`config.mk`:
```
export PLATFORM = asap7
export DESIGN_NAME = if_fetch_stage
export DESIGN_NICKNAME = d
export VERILOG_FILES = /design/src/rtl/if_fetch_stage.sv
export SDC_FILE = /design/constraint.sdc
export NUM_CORES = 1
export LEC_CHECK = 0
export ABC_AREA = 1
export ABC_CLOCK_PERIOD_IN_PS = 1040
export BUFFER_PORTS_ARGS = -buffer_cell BUFx2_ASAP7_75t_R
export CAP_MARGIN = 20
export CELL_PAD_IN_SITES_DETAIL_PLACEMENT = 1
export CELL_PAD_IN_SITES_GLOBAL_PLACEMENT = 1
export CORE_MARGIN = 1
export CORE_UTILIZATION = 35
export CORNER = WC
export CTS_BUF_LIST = BUFx8_ASAP7_75t_R BUFx16f_ASAP7_75t_R
export DETAILED_ROUTE_END_ITERATION = 6
export GPL_TIMING_DRIVEN = 0
export PLACE_DENSITY = 0.64
export SETUP_SLACK_MARGIN = 40.0
export SYNTH_ARGS = -nofsm -noshare
export SYNTH_HDL_FRONTEND = slang
export SYNTH_SLANG_ARGS = --single-unit
export TNS_END_PERCENT = 10
```
`constraint.sdc`:
```
# times in ps, capacitances in fF
create_clock -name clk -period 1040 [get_ports clk]
set_input_delay 208 -clock clk [delete_from_list [all_inputs] [get_ports clk]]
set_output_delay 208 -clock clk [all_outputs]
set_load 2 [all_outputs]
```
`src/rtl/if_fetch_stage.sv`:
```
// Instruction-fetch stage: owns the fetch PC, keeps one imem request in flight,
// absorbs ID stalls with a one-entry hold buffer and squashes fetches on redirect.
module if_fetch_stage #(
  parameter logic [31:0] RESET_PC  = 32'h0000_0000,
  parameter logic [31:0] NOP_INSTR = 32'h0000_0000
) (
  input  logic        clk,
  input  logic        rst_n,
  input  logic        id_stall,
  input  logic        redirect_valid,
  input  logic [31:0] redirect_pc,
  output logic        imem_req,
  output logic [31:0] imem_addr,
  input  logic        imem_rvalid,
  input  logic [31:0] imem_rdata,
  output logic [31:0] if_instrn,
  output logic [31:0] if_pc_addrout,
  output logic [31:0] if_pcp4,
  output logic        if_valid
);
  typedef enum logic [1:0] {RUN, HOLD, DRAIN} state_t;

  typedef struct packed {
    logic [31:0] instr;
    logic [31:0] pc;
    logic [31:0] pcp4;
    logic        valid;
  } ifid_t;

  state_t      state_q, state_d;
  logic [31:0] fetch_pc_q, fetch_pc_d;
  logic [31:0] req_addr_q, req_addr_d;
  logic [31:0] buf_instr_q, buf_instr_d;
  logic [31:0] buf_pc_q, buf_pc_d;
  logic        pending_q, pending_d;
  ifid_t       out_q, out_d;
  logic        complete;

  // The RUN term is combinational from the state regs, so gate it while in reset.
  assign imem_req  = rst_n & (pending_q | ((state_q == RUN) & ~id_stall) | (state_q == DRAIN));
  assign imem_addr = pending_q ? req_addr_q : fetch_pc_q;
  assign complete  = imem_req & imem_rvalid;

  always_comb begin
    state_d     = state_q;
    fetch_pc_d  = fetch_pc_q;
    req_addr_d  = req_addr_q;
    buf_instr_d = buf_instr_q;
    buf_pc_d    = buf_pc_q;
    pending_d   = pending_q;
    out_d       = out_q;

    if (redirect_valid) begin
      fetch_pc_d  = {redirect_pc[31:2], 2'b00};
      out_d.instr = NOP_INSTR;
      out_d.valid = 1'b0;
      // A request that cannot be cancelled must be waited out before the target is issued.
      if (imem_req && !complete) begin
        state_d    = DRAIN;
        pending_d  = 1'b1;
        req_addr_d = imem_addr;
      end else begin
        state_d   = RUN;
        pending_d = 1'b0;
      end
    end else begin
      case (state_q)
        RUN: begin
          if (complete) begin
            fetch_pc_d = fetch_pc_q + 32'd4;
            pending_d  = 1'b0;
            if (id_stall) begin
              buf_instr_d = imem_rdata;
              buf_pc_d    = imem_addr;
              state_d     = HOLD;
            end else begin
              out_d = '{instr: imem_rdata, pc: imem_addr, pcp4: imem_addr + 32'd4, valid: 1'b1};
            end
          end else begin
            if (imem_req) begin
              pending_d  = 1'b1;
              req_addr_d = imem_addr;
            end
            if (!id_stall) begin
              out_d.instr = NOP_INSTR;
              out_d.valid = 1'b0;
            end
          end
        end
        HOLD: begin
          if (!id_stall) begin
            out_d   = '{instr: buf_instr_q, pc: buf_pc_q, pcp4: buf_pc_q + 32'd4, valid: 1'b1};
            state_d = RUN;
          end
        end
        DRAIN: begin
          out_d.instr = NOP_INSTR;
          out_d.valid = 1'b0;
          if (complete) begin
            pending_d = 1'b0;
            state_d   = RUN;
          end
        end
        default: state_d = RUN;
      endcase
    end
  end

  always_ff @(posedge clk or negedge rst_n) begin
    if (!rst_n) begin
      state_q     <= RUN;
      fetch_pc_q  <= RESET_PC;
      req_addr_q  <= 32'h0;
      buf_instr_q <= NOP_INSTR;
      buf_pc_q    <= 32'h0;
      pending_q   <= 1'b0;
      out_q       <= '{instr: NOP_INSTR, pc: 32'h0, pcp4: 32'h0, valid: 1'b0};
    end else begin
      state_q     <= state_d;
      fetch_pc_q  <= fetch_pc_d;
      req_addr_q  <= req_addr_d;
      buf_instr_q <= buf_instr_d;
      buf_pc_q    <= buf_pc_d;
      pending_q   <= pending_d;
      out_q       <= out_d;
    end
  end

  assign if_instrn     = out_q.instr;
  assign if_pc_addrout = out_q.pc;
  assign if_pcp4       = out_q.pcp4;
  assign if_valid      = out_q.valid;
endmodule

```
==> results of run 1 <==
[final timing paths]
| check | startpoint | to | slack, ps |
|---|---|---|---|
| max in group asynchronous | rst_n | fetch_pc_q[14] | 739 |
| min in group asynchronous | rst_n | if_instrn[22] | 88 |
| min reg2reg | req_addr_q[0] | req_addr_q[0] | 81 |
| min | req_addr_q[0] | req_addr_q[0] | 81 |
| max reg2reg | state_q[1] | if_pcp4[28] | 433 |
| max | rst_n | imem_req | 323 |
[cell type report]
class | instances | area [µm²] | area share
buffer | 76 | 7.407 | 0.03292
clock buffer | 18 | 5.190 | 0.02307
clock inverter | 10 | 0.6707 | 0.002981
inverter | 233 | 10.37 | 0.04608
multi-input combinational | 838 | 85.98 | 0.3822
sequential | 224 | 84.91 | 0.3774
tap | 170 | 4.957 | 0.02203
tie | 224 | 9.798 | 0.04355
timing repair buffer | 199 | 15.70 | 0.06979
[flip-flops by register name, summed over array words and instances (netlist names)]
signal and count:
fetch_pc_q 30, buf_pc_q 32, if_instrn 32, pending_q 1, if_pc_addrout 32, buf_instr_q 32
if_valid 1, state_q 2, req_addr_q 32, if_pcp4 30
[power groups by stage]
stage	clock network, W	logic (W)	registers (W)
finish	0.000161	0.000296	0.000296
global route	0.000171	0.000315	0.000299
CTS	0.000164	0.000299	0.000296
detailed placement	0	0.000298	0.000299
global placement	0	0.000294	0.000300
floorplan	0	0.000223	0.000294
[logic make-up (layout without fill, tap and decap cells)]
group / after synthesis / in the layout / share of synthesized area
flops: 224 / 224 / 0.4500
compound gates: 391 / 391 / 0.2285
xor+xnor: 10 / 10 / 0.008576
other cells: 1 / 224 / 0.0002318
simple gates: 437 / 437 / 0.2186
buf+inv: 309 / 536 / 0.09418
[worst max-delay path: stages]
cell and delay, ps:
BUFx8 50, BUFx24 72, INVx1 33, AOI21x1 45, BUFx2 51
[layout by cell type (no fill, tap or decap), drive strengths merged]
cell type | Yosys | layout
AO21 | 163 | 163
DFFASRHQN | 224 | 224
OR2 | 7 | 7
AOI211 | 2 | 2
AO32 | 1 | 1
AND2 | 54 | 54
INV | 233 | 243
AOI21 | 43 | 43
NOR3 | 3 | 3
AND4 | 4 | 4
NOR2 | 200 | 200
AOI221 | 1 | 1
OAI22 | 35 | 35
AND3 | 11 | 11
AOI22 | 37 | 37
TIEHI | 1 | 224
BUF | 76 | 293
NAND3 | 12 | 12
NAND2 | 139 | 139
XNOR2 | 2 | 2
OA21 | 10 | 10
OAI21 | 90 | 90
OR4 | 3 | 3
AO22 | 3 | 3
OR3 | 4 | 4
OA211 | 4 | 4
XOR2 | 8 | 8
OA22 | 2 | 2
[layer usage]
layer,track usage,wire (µm),vias up
M7,0,0,-
M6,0,0,0
M5,0.01891,149,0
M4,0.02044,346,134
M3,0.1770,2260,579
M2,0.2229,2010,7682
M1,-,-,4989
[metrics by stage]
step             util  TNS, ps  area [µm²]  std cells
2_1_floorplan       -        0       198.5       1595
3_3_place_gp   0.4095   -94068       217.7       1961
3_5_place_dp   0.4121        0       219.1       1964
4_1_cts        0.4232        0       225.0       1992
5_1_grt        0.4232        0       225.0       1992
6_report       0.4232        0       225.0       1992
==> summary.md, run 1 <==
| Metric | Value |
|---|---|
| Status | finished, final reports clean |
| Rows | between 80 and 90 |
| Fin worst setup slack | approximately 320 ps |
| Fraction of layout cells with a size suffix above 1 | 0.2311 |
| Final min period | 716.8 ps |
| Via density | about 6.7 |
| Total GRT Usage | 0.08989 |
| Unrepaired setup endpoints after global routing | false |
| Post-DRT Antenna Nets | 0 |
| Drt first pass iters | 4 |
| Clock Latency Late Sink | ~120 ps |
| Mean Syn Cell Area | approximately 0.14 µm² |
| Peak Freq | between 1000 and 1500 MHz |
| Port Buffers | ~200 |
| Die Area | around 640 µm² |
| Internal power | 0.0004697 W |
| Total power | 0.0007520 W |
| Worst-Margin Slew | between 150 and 200 ps |
| Wire per inst | roughly 2.4 µm |
| CTS max path bufs | 3 |
| First-pass GRT wire length | 7286 µm |
| Leakage power | about 2100 nW |
| Cells after Synth | between 1k and 1.5k |
| Top post-synthesis cells by count | INVx1 (225), DFFASRHQNx1 (224), NOR2x1 (192) |
| Max cap viols | 0 |
| Synth Flop Type | DFFASRHQNx1 |
| Slew headroom | 0.4180 |
| Clock share of power | 0.214 |
| Die H | between 20 and 30 µm |
| Most common cell in the netlist | INVx1 |
| Number of global-route vias before repair | about 13k |
| Ant diodes | 0 |
| Pwr/cell area | about 3300 mW/mm² |
| Hold slack | a little over 80 ps |
| Die Wd | approximately 25 µm |
| H-tree lvl count | 1 |
| Dominant cells by area after synthesis | DFFASRHQNx1 (45%), NOR2x1 (8.9%), AO21x1 (7.6%), NAND2x1 (5.7%), OAI21x1 (5.6%) |
| Initial DRC count | about 200 |
| Ys Warns | 1 |
| Final Hold Fails | 0 |
| Clk pin slew, worst setup/hold paths | between 20 and 25 ps |
| Filler cells | 3,381 |
| Grt ovf | 0 |
| Gpl congestion | ~0.54 |
| Ports | 199 |
| Arrival @ worst endpoint | between 500 and 600 ps |
| Worst VDD drop | 939.1 µV |
| DRC Markers | 0 |
| Hold Crit Class | reg2reg |
| Final setup violation count | 0 |
| Combinational Power Share | 0.393 |
| Seq cells post-synth | 224 |
| CP endpoint kind | output pin |
| Final Slew Violations | 0 |
| CTS tree | done |
| Top-area cell type share of the netlist area | 0.4500 |
| Worst EP required | 832 ps |
| Sw frac | 0.3726 |
| Number of cells on the worst hold path | 1 |
| Synth cell types | 40 |
| Seq pwr share | 0.393 |
| Cts repair resizes | 0 |
| DP Wirelength | ~3700 µm |
| Core Footprint | roughly 530 µm² |
| Worst Skew | approximately 11 ps |
| Area grow syn2layout | 19.22% |
| Setup bufs post-CTS | 0 |
| WL final | 4765 µm |
| CP Launch Type | primary input |
| Dpl ws | around 280 ps |
| Ys async rst share | 1.000 |
| Cts hold-fix bufs | 0 |
| Critical Path Fanout Max | 58 |
| Layout Nets | 1,881 |
| Worst reg-to-reg path cell count | 11 |
| Register area share after synthesis | 0.4500 |
| Syn Std Cell Area | between 150 and 200 µm² |
| CTS Buf Count | 16 |
| CTS Root Cell | BUFx8 |
| Synth area leader | DFFASRHQNx1 |
| Pin count of the biggest net entering global routing | between 60 and 70 |
| CP Class | in2out |
| NetSw | approximately 0.00028 W |
| Via count | 13.38k |
| Tcrit/Tclk final | 0.6892 |
| Initial Utilization | 0.3549 |
| Sink Count | 224 |
Power figures use the tool's default switching activity.
==> inputs of run 2 (changes only) <==
Settings changed: ABC_AREA 1 to 0, ABC_CLOCK_PERIOD_IN_PS 1040 to 748.
Clock period 1040 ps to 748 ps, I/O delays scaled along.
==> run 2 against run 1 <==
  * Clock skew up 1.0 ps
  * Via count down 2.8%
  * Critical path depth up 2
  * First-iteration DRC count up 70%
  * Final cell count down 8.8%
  * Die area down 6.1%
  * Register-to-register slack worse by 370 ps
  * Global-route usage up 0.55 points
  * Sequential cell count unchanged
  * Synthesized cell count down 12%
  * Largest power group unchanged
==> summary.md, run 2 <==
| Metric | Value |
|---|---|
| Dpl ws | -10.57 ps (-286.3 ps) |
| Pwr/cell area | 4662 mW/mm² (+39%) |
| Number of global-route vias before repair | 12.08k (-4.8%) |
| Status | finished, final reports clean |
| Syn Std Cell Area | 176.3 µm² (-6.6%) |
| Synth Flop Type | DFFASRHQNx1 |
| Initial DRC count | 346 (+70%) |
| Final Slew Violations | 0 (unchanged) |
| Storage cell area | 84.91 µm² (unchanged) |
| Wire per inst | 2.618 µm (+9.5%) |
| Fin worst setup slack | 55.62 ps (-267.6 ps) |
| Cells after Synth | 1,202 (-12%) |
| CTS Buf Count | 16 (unchanged) |
| Layout Nets | 1,712 (-9.0%) |
| Initial Utilization | 0.3553 (+0.0003619) |
| Seq cells post-synth | 224 (unchanged) |
| Unrepaired setup endpoints after global routing | true |
| Die Area | 597.4 µm² (-6.1%) |
| Hold Crit Class | in2async |
| CTS tree | done |
| Via density | 7.162 (+6.6%) |
| Post-DP Area | 206.8 µm² (-5.6%) |
| Most common cell in the netlist | DFFASRHQNx1 |
| Post-DRT Antenna Nets | 0 (unchanged) |
| Max cap viols | 0 (unchanged) |
| CP endpoint kind | output pin |
| Commonest non-fill, non-tap cell in the layout | BUFx2 |
| WL M2 | 1971 µm (-1.9%) |
| WL final | 4755 µm (-0.21%) |
| Leakage power | 2016 nW (-5.3%) |
| CP Launch Type | register |
| Clk pin slew, worst setup/hold paths | 21 ps (about the same) |
| Arrival @ worst endpoint | 543 ps (+34 ps) |
| Critical Path Fanout Max | 10 (-83%) |
| Port Buffers | 195 (-0.51%) |
| Die H | 24.44 µm (-3.1%) |
| Mean Syn Cell Area | 0.1467 µm² (+6.6%) |
| Worst-Margin Slew | 172.8 ps (-13.46 ps) |
| Drt first pass iters | 5 (+1) |
| Core Footprint | 496.2 µm² (-6.7%) |
| Final setup violation count | 0 (unchanged) |
| Worst VDD drop | 1558 µV (+66%) |
| Rows | 82 (-3.5%) |
| Post-Layout Inst Area | 212.9 µm² (-5.4%) |
| Grt ovf | 0 (unchanged) |
| Sink Count | 224 (unchanged) |
| Ys Warns | 1 (unchanged) |
| Peak Freq | ~1400 MHz |
| Top post-synthesis cells by count | DFFASRHQNx1 (224), AO21x1 (142), INVx1 (139) |
| Via count | 13.01k (-2.8%) |
| CTS Root Cell | BUFx8 |
| Gpl congestion | 0.5563 (+2.9%) |
| Most frequent cells in the layout | BUFx2 (272), DFFASRHQNx1 (224), TIEHIx1 (224), AO21x1 (142), INVx1 (140) |
| DP Wirelength | 3665 µm (-2.2%) |
| Register area share after synthesis | 0.4817 (+0.03171) |
| Ports | 199 (unchanged) |
| Routed length on M3 | 2237 µm (-1.0%) |
| Synth cell types | 34 (-15%) |
| Total power | 0.0009925 W (+32%) |
| DRC Markers | 0 (unchanged) |
| Clock Latency Late Sink | 122 ps (about the same) |
| Worst EP required | 598 ps (-234 ps) |
| CTS max path bufs | 3 (unchanged) |
| Top-area cell type share of the netlist area | 0.4817 (+0.03171) |
| Tcrit/Tclk final | 0.9256 |
| Worst Skew | 12.34 ps (+1.008 ps) |
| Final Hold Fails | 0 (unchanged) |
| Ant diodes | 0 (unchanged) |
| First-pass GRT wire length | 7102 µm (-2.5%) |
| M4 routed WL | 413 µm (+19%) |
| Ys async rst share | 1.000 (unchanged) |
| Filler cells | 3,134 (-7.3%) |
| Synth area leader | DFFASRHQNx1 |
| Slew headroom | 0.4601 (+0.04205) |
| Multi-input logic area | 78.29 µm² (-8.9%) |
| Pin count of the biggest net entering global routing | 65 (unchanged) |
| Final min period | ~690 ps |
| Hold slack | 31.00 ps (-50.39 ps) |
| Fraction of layout cells with a size suffix above 1 | 0.3408 (+0.1097) |
| CP Class | reg2out |
| Total GRT Usage | 0.09541 (+0.005524) |
| H-tree lvl count | 1 (unchanged) |
| Dominant cells by area after synthesis | DFFASRHQNx1 (48%), AO21x1 (7.0%), AND2x2 (6.5%), INVx1 (3.4%), BUFx2 (3.3%) |
| Die Wd | 24.44 µm (-3.1%) |
| Area grow syn2layout | 20.77% |
-- run 2: cell count changes in the layout (fill, tap and decap cells not counted), moves of 26 or more --
cell	change
OAI21x1	-73
AND2x2	+81
NAND2x1	-76
OA21x2	+26
INVx1	-87
OR3x1	+36
NOR2x1	-135
BUFx2	+29
-- run 2: through the flow --
step,cells,setup TNS (ps),utilization
2_1_floorplan,1425,0,-
4_1_cts,1816,0,0.4290
5_1_grt,1816,0,0.4291
3_5_place_dp,1788,-157.2,0.4168
6_report,1816,0,0.4291
3_3_place_gp,1784,-167086,0.4133
-- run 2: routing by layer --
layer | part of all wire | GRT usage
M7 | 0 | 0
M6 | 0 | 0
M5 | 0.028 | 0.01702
M4 | 0.087 | 0.02436
M3 | 0.47 | 0.1891
M2 | 0.41 | 0.2363
-- run 2: final timing paths --
path                                      start              to  slack, ps  cells past startpoint
worst min-delay path                      rst_n  fetch_pc_q[18]         31                      1
min in group clk                redirect_pc[26]  fetch_pc_q[26]         57                      2
max in group asynchronous                 rst_n      if_pcp4[5]        522                      3
worst max register to register       state_q[0]     if_pcp4[20]         59                      9
worst min register to register     if_instrn[7]    if_instrn[7]         83                      1
worst max-delay path                  pending_q   imem_addr[27]         56                      7
-- run 2: critical path: stages (launching register included) --
cell	delay, ps
DFFASRHQNx1	98
INVx2	32
BUFx6f	38
BUFx3	50
BUFx4f	56
BUFx4f	55
AOI21x1	41
BUFx2	45
-- run 2: kinds of logic after synthesis --
kind of cell	after synthesis	share of synthesized area
AO/OA/AOI/OAI	360	0.2343
AND/OR/NAND/NOR	352	0.1789
buffers and inverters	231	0.07394
flip-flops	224	0.4817
XOR/XNOR	34	0.03093
other	1	0.0002481
-- run 2: cell type report --
class                      count  share of cell area
tie                          224             0.04602
buffer                        89             0.03253
inverter                     142             0.02938
multi-input combinational    746              0.3678
timing repair buffer         200             0.07526
clock buffer                  18             0.02438
clock inverter                 9            0.003356
sequential                   224              0.3988
tap                          164             0.02246
-- run 2: report_power, final --
part,internal [W],switching (W)
clock,0.000118,0.000105
sequential,0.000355,0.0000494
combinational,0.000175,0.000188
total,0.000647,0.000343
-- run 2: what timing repair did --
item,4_1_cts,5_1_grt
pin swaps,0,0
setup endpoints to repair,26,12
hold buffers,0,0
gates resized for setup,6,1
setup buffers,1,0
==> inputs of run 3 (changes only) <==
Settings changed: CELL_PAD_IN_SITES_DETAIL_PLACEMENT 1 to default, CELL_PAD_IN_SITES_GLOBAL_PLACEMENT 1 to default, PLACE_DENSITY 0.64 to 0.54.
==> run 3 against run 2 <==
  * Register-to-register slack improved by 2 ps
  * Critical path depth increased by 2
  * Clock-buffer cell count increased by 1
  * Power decreased by 1.5%
  * Utilization decreased by 0.059 points
  * Sequential power about the same
  * Largest cell class unchanged
  * Non-clock buffer count unchanged
  * Fmax increased by 0.80%
  * Sequential share of layout area increased by 0.055 points
  * Critical endpoint is now if_pcp4[27]
  * Clock power decreased by 6%
==> summary.md, run 3 (same netlist as run 2, synthesis figures left out) <==
| Metric | Value |
|---|---|
| Slew headroom | 0.5704 (+0.1103) |
| Clock share of power | 0.216 (-0.009) |
| H-tree lvl count | 1 (unchanged) |
| DP Wirelength | 3522 µm (-3.9%) |
| Wire per inst | 2.517 µm (-3.9%) |
| DRC Markers | 0 (unchanged) |
| Grt ovf | 0 (unchanged) |
| Die Wd | 24.44 µm (unchanged) |
| Worst Skew | 11.98 ps (-0.3627 ps) |
| Post-DRT Antenna Nets | 0 (unchanged) |
| Critical Path Fanout Max | 10 (unchanged) |
| Crit-path slowest cell | DFFASRHQNx1 |
| Ports | 199 (unchanged) |
| Tcrit/Tclk final | 0.9183 (-0.007367) |
| M4 routed WL | 442 µm (+7.0%) |
| CTS Buf Count | 15 (-1) |
| Fraction of layout cells with a size suffix above 1 | 0.3400 (-0.0007990) |
| Multi-input logic area | 78.29 µm² (unchanged) |
| Worst-Margin Slew | 137.5 ps (-35.30 ps) |
| Hold slack | 31.80 ps (+0.8034 ps) |
| Status | finished, final reports clean |
| CTS Root Cell | BUFx8 |
| Via density | 7.132 (-0.42%) |
| Max cap viols | 0 (unchanged) |
| Leakage power | 2010 nW (-0.29%) |
| Rows | 82 (unchanged) |
| Combinational Power Share | 0.371 (+0.004) |
| Clock Latency Late Sink | 119 ps (-4 ps) |
| First-pass GRT wire length | 6793 µm (-4.4%) |
| Setup_tns | 0 ps (unchanged) |
| Layout Nets | 1,711 (-0.058%) |
| CP Launch Type | register |
| Filler cells | 2,591 (-17%) |
| Pin count of the biggest net entering global routing | 60 (-7.7%) |
| Post-Layout Inst Area | 212.6 µm² (-0.14%) |
| Initial DRC count | 273 (-21%) |
| Die Area | 597.4 µm² (unchanged) |
| Via count | 12.94k (-0.53%) |
| Sw frac | 0.3415 (-0.004303) |
| CP endpoint kind | register |
| Clk pin slew, worst setup/hold paths | 21 ps (about the same) |
| Ant diodes | 0 (unchanged) |
| Hold Crit Class | in2async |
| Final Hold Fails | 0 (unchanged) |
| Post-DP Area | 206.9 µm² (about the same) |
| Initial Utilization | 0.3553 (unchanged) |
| Non-Filler Instances | 1,814 (-0.11%) |
| Unrepaired setup endpoints after global routing | false |
| CTS max path bufs | 3 (unchanged) |
| Final setup violation count | 0 (unchanged) |
| Max stage delay on crit path | 134 ps (+35 ps) |
| CTS tree | done |
| Cell Chain, Critical Path | INVx2 -> BUFx3 -> NAND2x1 -> OA21x2 -> OR4x1 -> OR4x1 -> OR4x1 -> OA211x2 -> BUFx3 |
| Internal power | 0.0006417 W (-0.86%) |
| Final Slew Violations | 0 (unchanged) |
| NetSw | 0.0003338 W (-2.7%) |
| Total GRT Usage | 0.09125 (-0.004161) |
| Seq pwr share | 0.412 (+0.005) |
| Worst VDD drop | 1474 µV (-5.4%) |
| Peak Freq | 1456 MHz (+0.80%) |
| Sink Count | 224 (unchanged) |
| Gpl congestion | 0.5540 (-0.41%) |
| Most frequent cells in the layout | BUFx2 (272), DFFASRHQNx1 (224), TIEHIx1 (224), AO21x1 (142), INVx1 (140) |
| Die H | 24.44 µm (unchanged) |
| Core Footprint | 496.2 µm² (unchanged) |
| Storage cell area | 84.91 µm² (unchanged) |
| Routed length on M3 | 2062 µm (-7.8%) |
| Post-layout util | 0.4285 (-0.0005880) |
| Most common cell on crit path | OR4x1 |
| Arrival @ worst endpoint | 793 ps (+250 ps) |
| Number of global-route vias before repair | 11.48k (-4.9%) |
| Pwr/cell area | 4598 mW/mm² (-1.4%) |
| Commonest non-fill, non-tap cell in the layout | BUFx2 |
| WL final | 4566 µm (-4.0%) |
| CP Class | reg2reg |
| Final min period | 686.9 ps (-5.510 ps) |
| Drt first pass iters | 4 (-1) |
| Port Buffers | 195 (unchanged) |
| Placed cell count | 1,788 (unchanged) |
| Worst EP required | 854 ps (+256 ps) |
| Area grow syn2layout | 20.60% |
| WL M2 | 1909 µm (-3.1%) |
[run 3: area by class of cell]
type / count / area share
Buffer: 89 / 0.03271
Clock buffer: 19 / 0.02386
Clock inverter: 6 / 0.001852
Inverter: 142 / 0.02942
Multi-Input combinational cell: 746 / 0.3683
Sequential cell: 224 / 0.3994
Tap cell: 164 / 0.02249
Tie cell: 224 / 0.04608
Timing Repair Buffer: 200 / 0.07592
[run 3: metrics by stage]
stage               power [W]  setup WS [ps]
detailed placement  0.0007708          38.03
CTS                 0.0009839          33.34
floorplan           0.0006659          132.3
global placement    0.0007685         -635.2
global route         0.001016          42.14
finish              0.0009775          61.13
[run 3: final timing paths]
path | slack [ps] | startpoint | cells after the start | endpoint
max in group asynchronous | 483 | rst_n | 4 | if_pc_addrout[6]
min in group clk | 60 | redirect_pc[15] | 2 | fetch_pc_q[15]
worst min register to register | 82 | if_instrn[1] | 1 | if_instrn[1]
worst min-delay path | 32 | rst_n | 1 | fetch_pc_q[18]
worst max-delay path | 61 | state_q[0] | 9 | if_pcp4[27]
worst max register to register | 61 | state_q[0] | 9 | if_pcp4[27]
[run 3: what timing repair did]
action | CTS | global route
hold buffers | 0 | 0
setup endpoints to repair | 26 | 19
setup buffers | 1 | 0
resized for setup | 5 | 3
[run 3: power groups by stage]
stage / clock, W / combinational (W) / sequential, W
2_1_floorplan: 0 / 0.000265 / 0.000401
3_3_place_gp: 0 / 0.000358 / 0.000410
3_5_place_dp: 0 / 0.000362 / 0.000408
4_1_cts: 0.000216 / 0.000365 / 0.000403
5_1_grt: 0.000224 / 0.000383 / 0.000408
6_report: 0.000211 / 0.000363 / 0.000403
[run 3: per-layer routing]
metal / global-route usage / part of all wire / up-vias
M1: - / - / 4683
M2: 0.2339 / 0.42 / 7304
M3: 0.1723 / 0.45 / 799
M4: 0.02351 / 0.097 / 149
M5: 0.01887 / 0.033 / 2
M6: 0 / 0 / 0
M7: 0 / 0 / -
[run 3: critical path: cells and delay by family (launching register included)]
kind	cells	cell delay [ps]
flip-flops	1	134
AND/OR/NAND/NOR	4	273
AO/OA/AOI/OAI	2	125
buffers and inverters	3	139
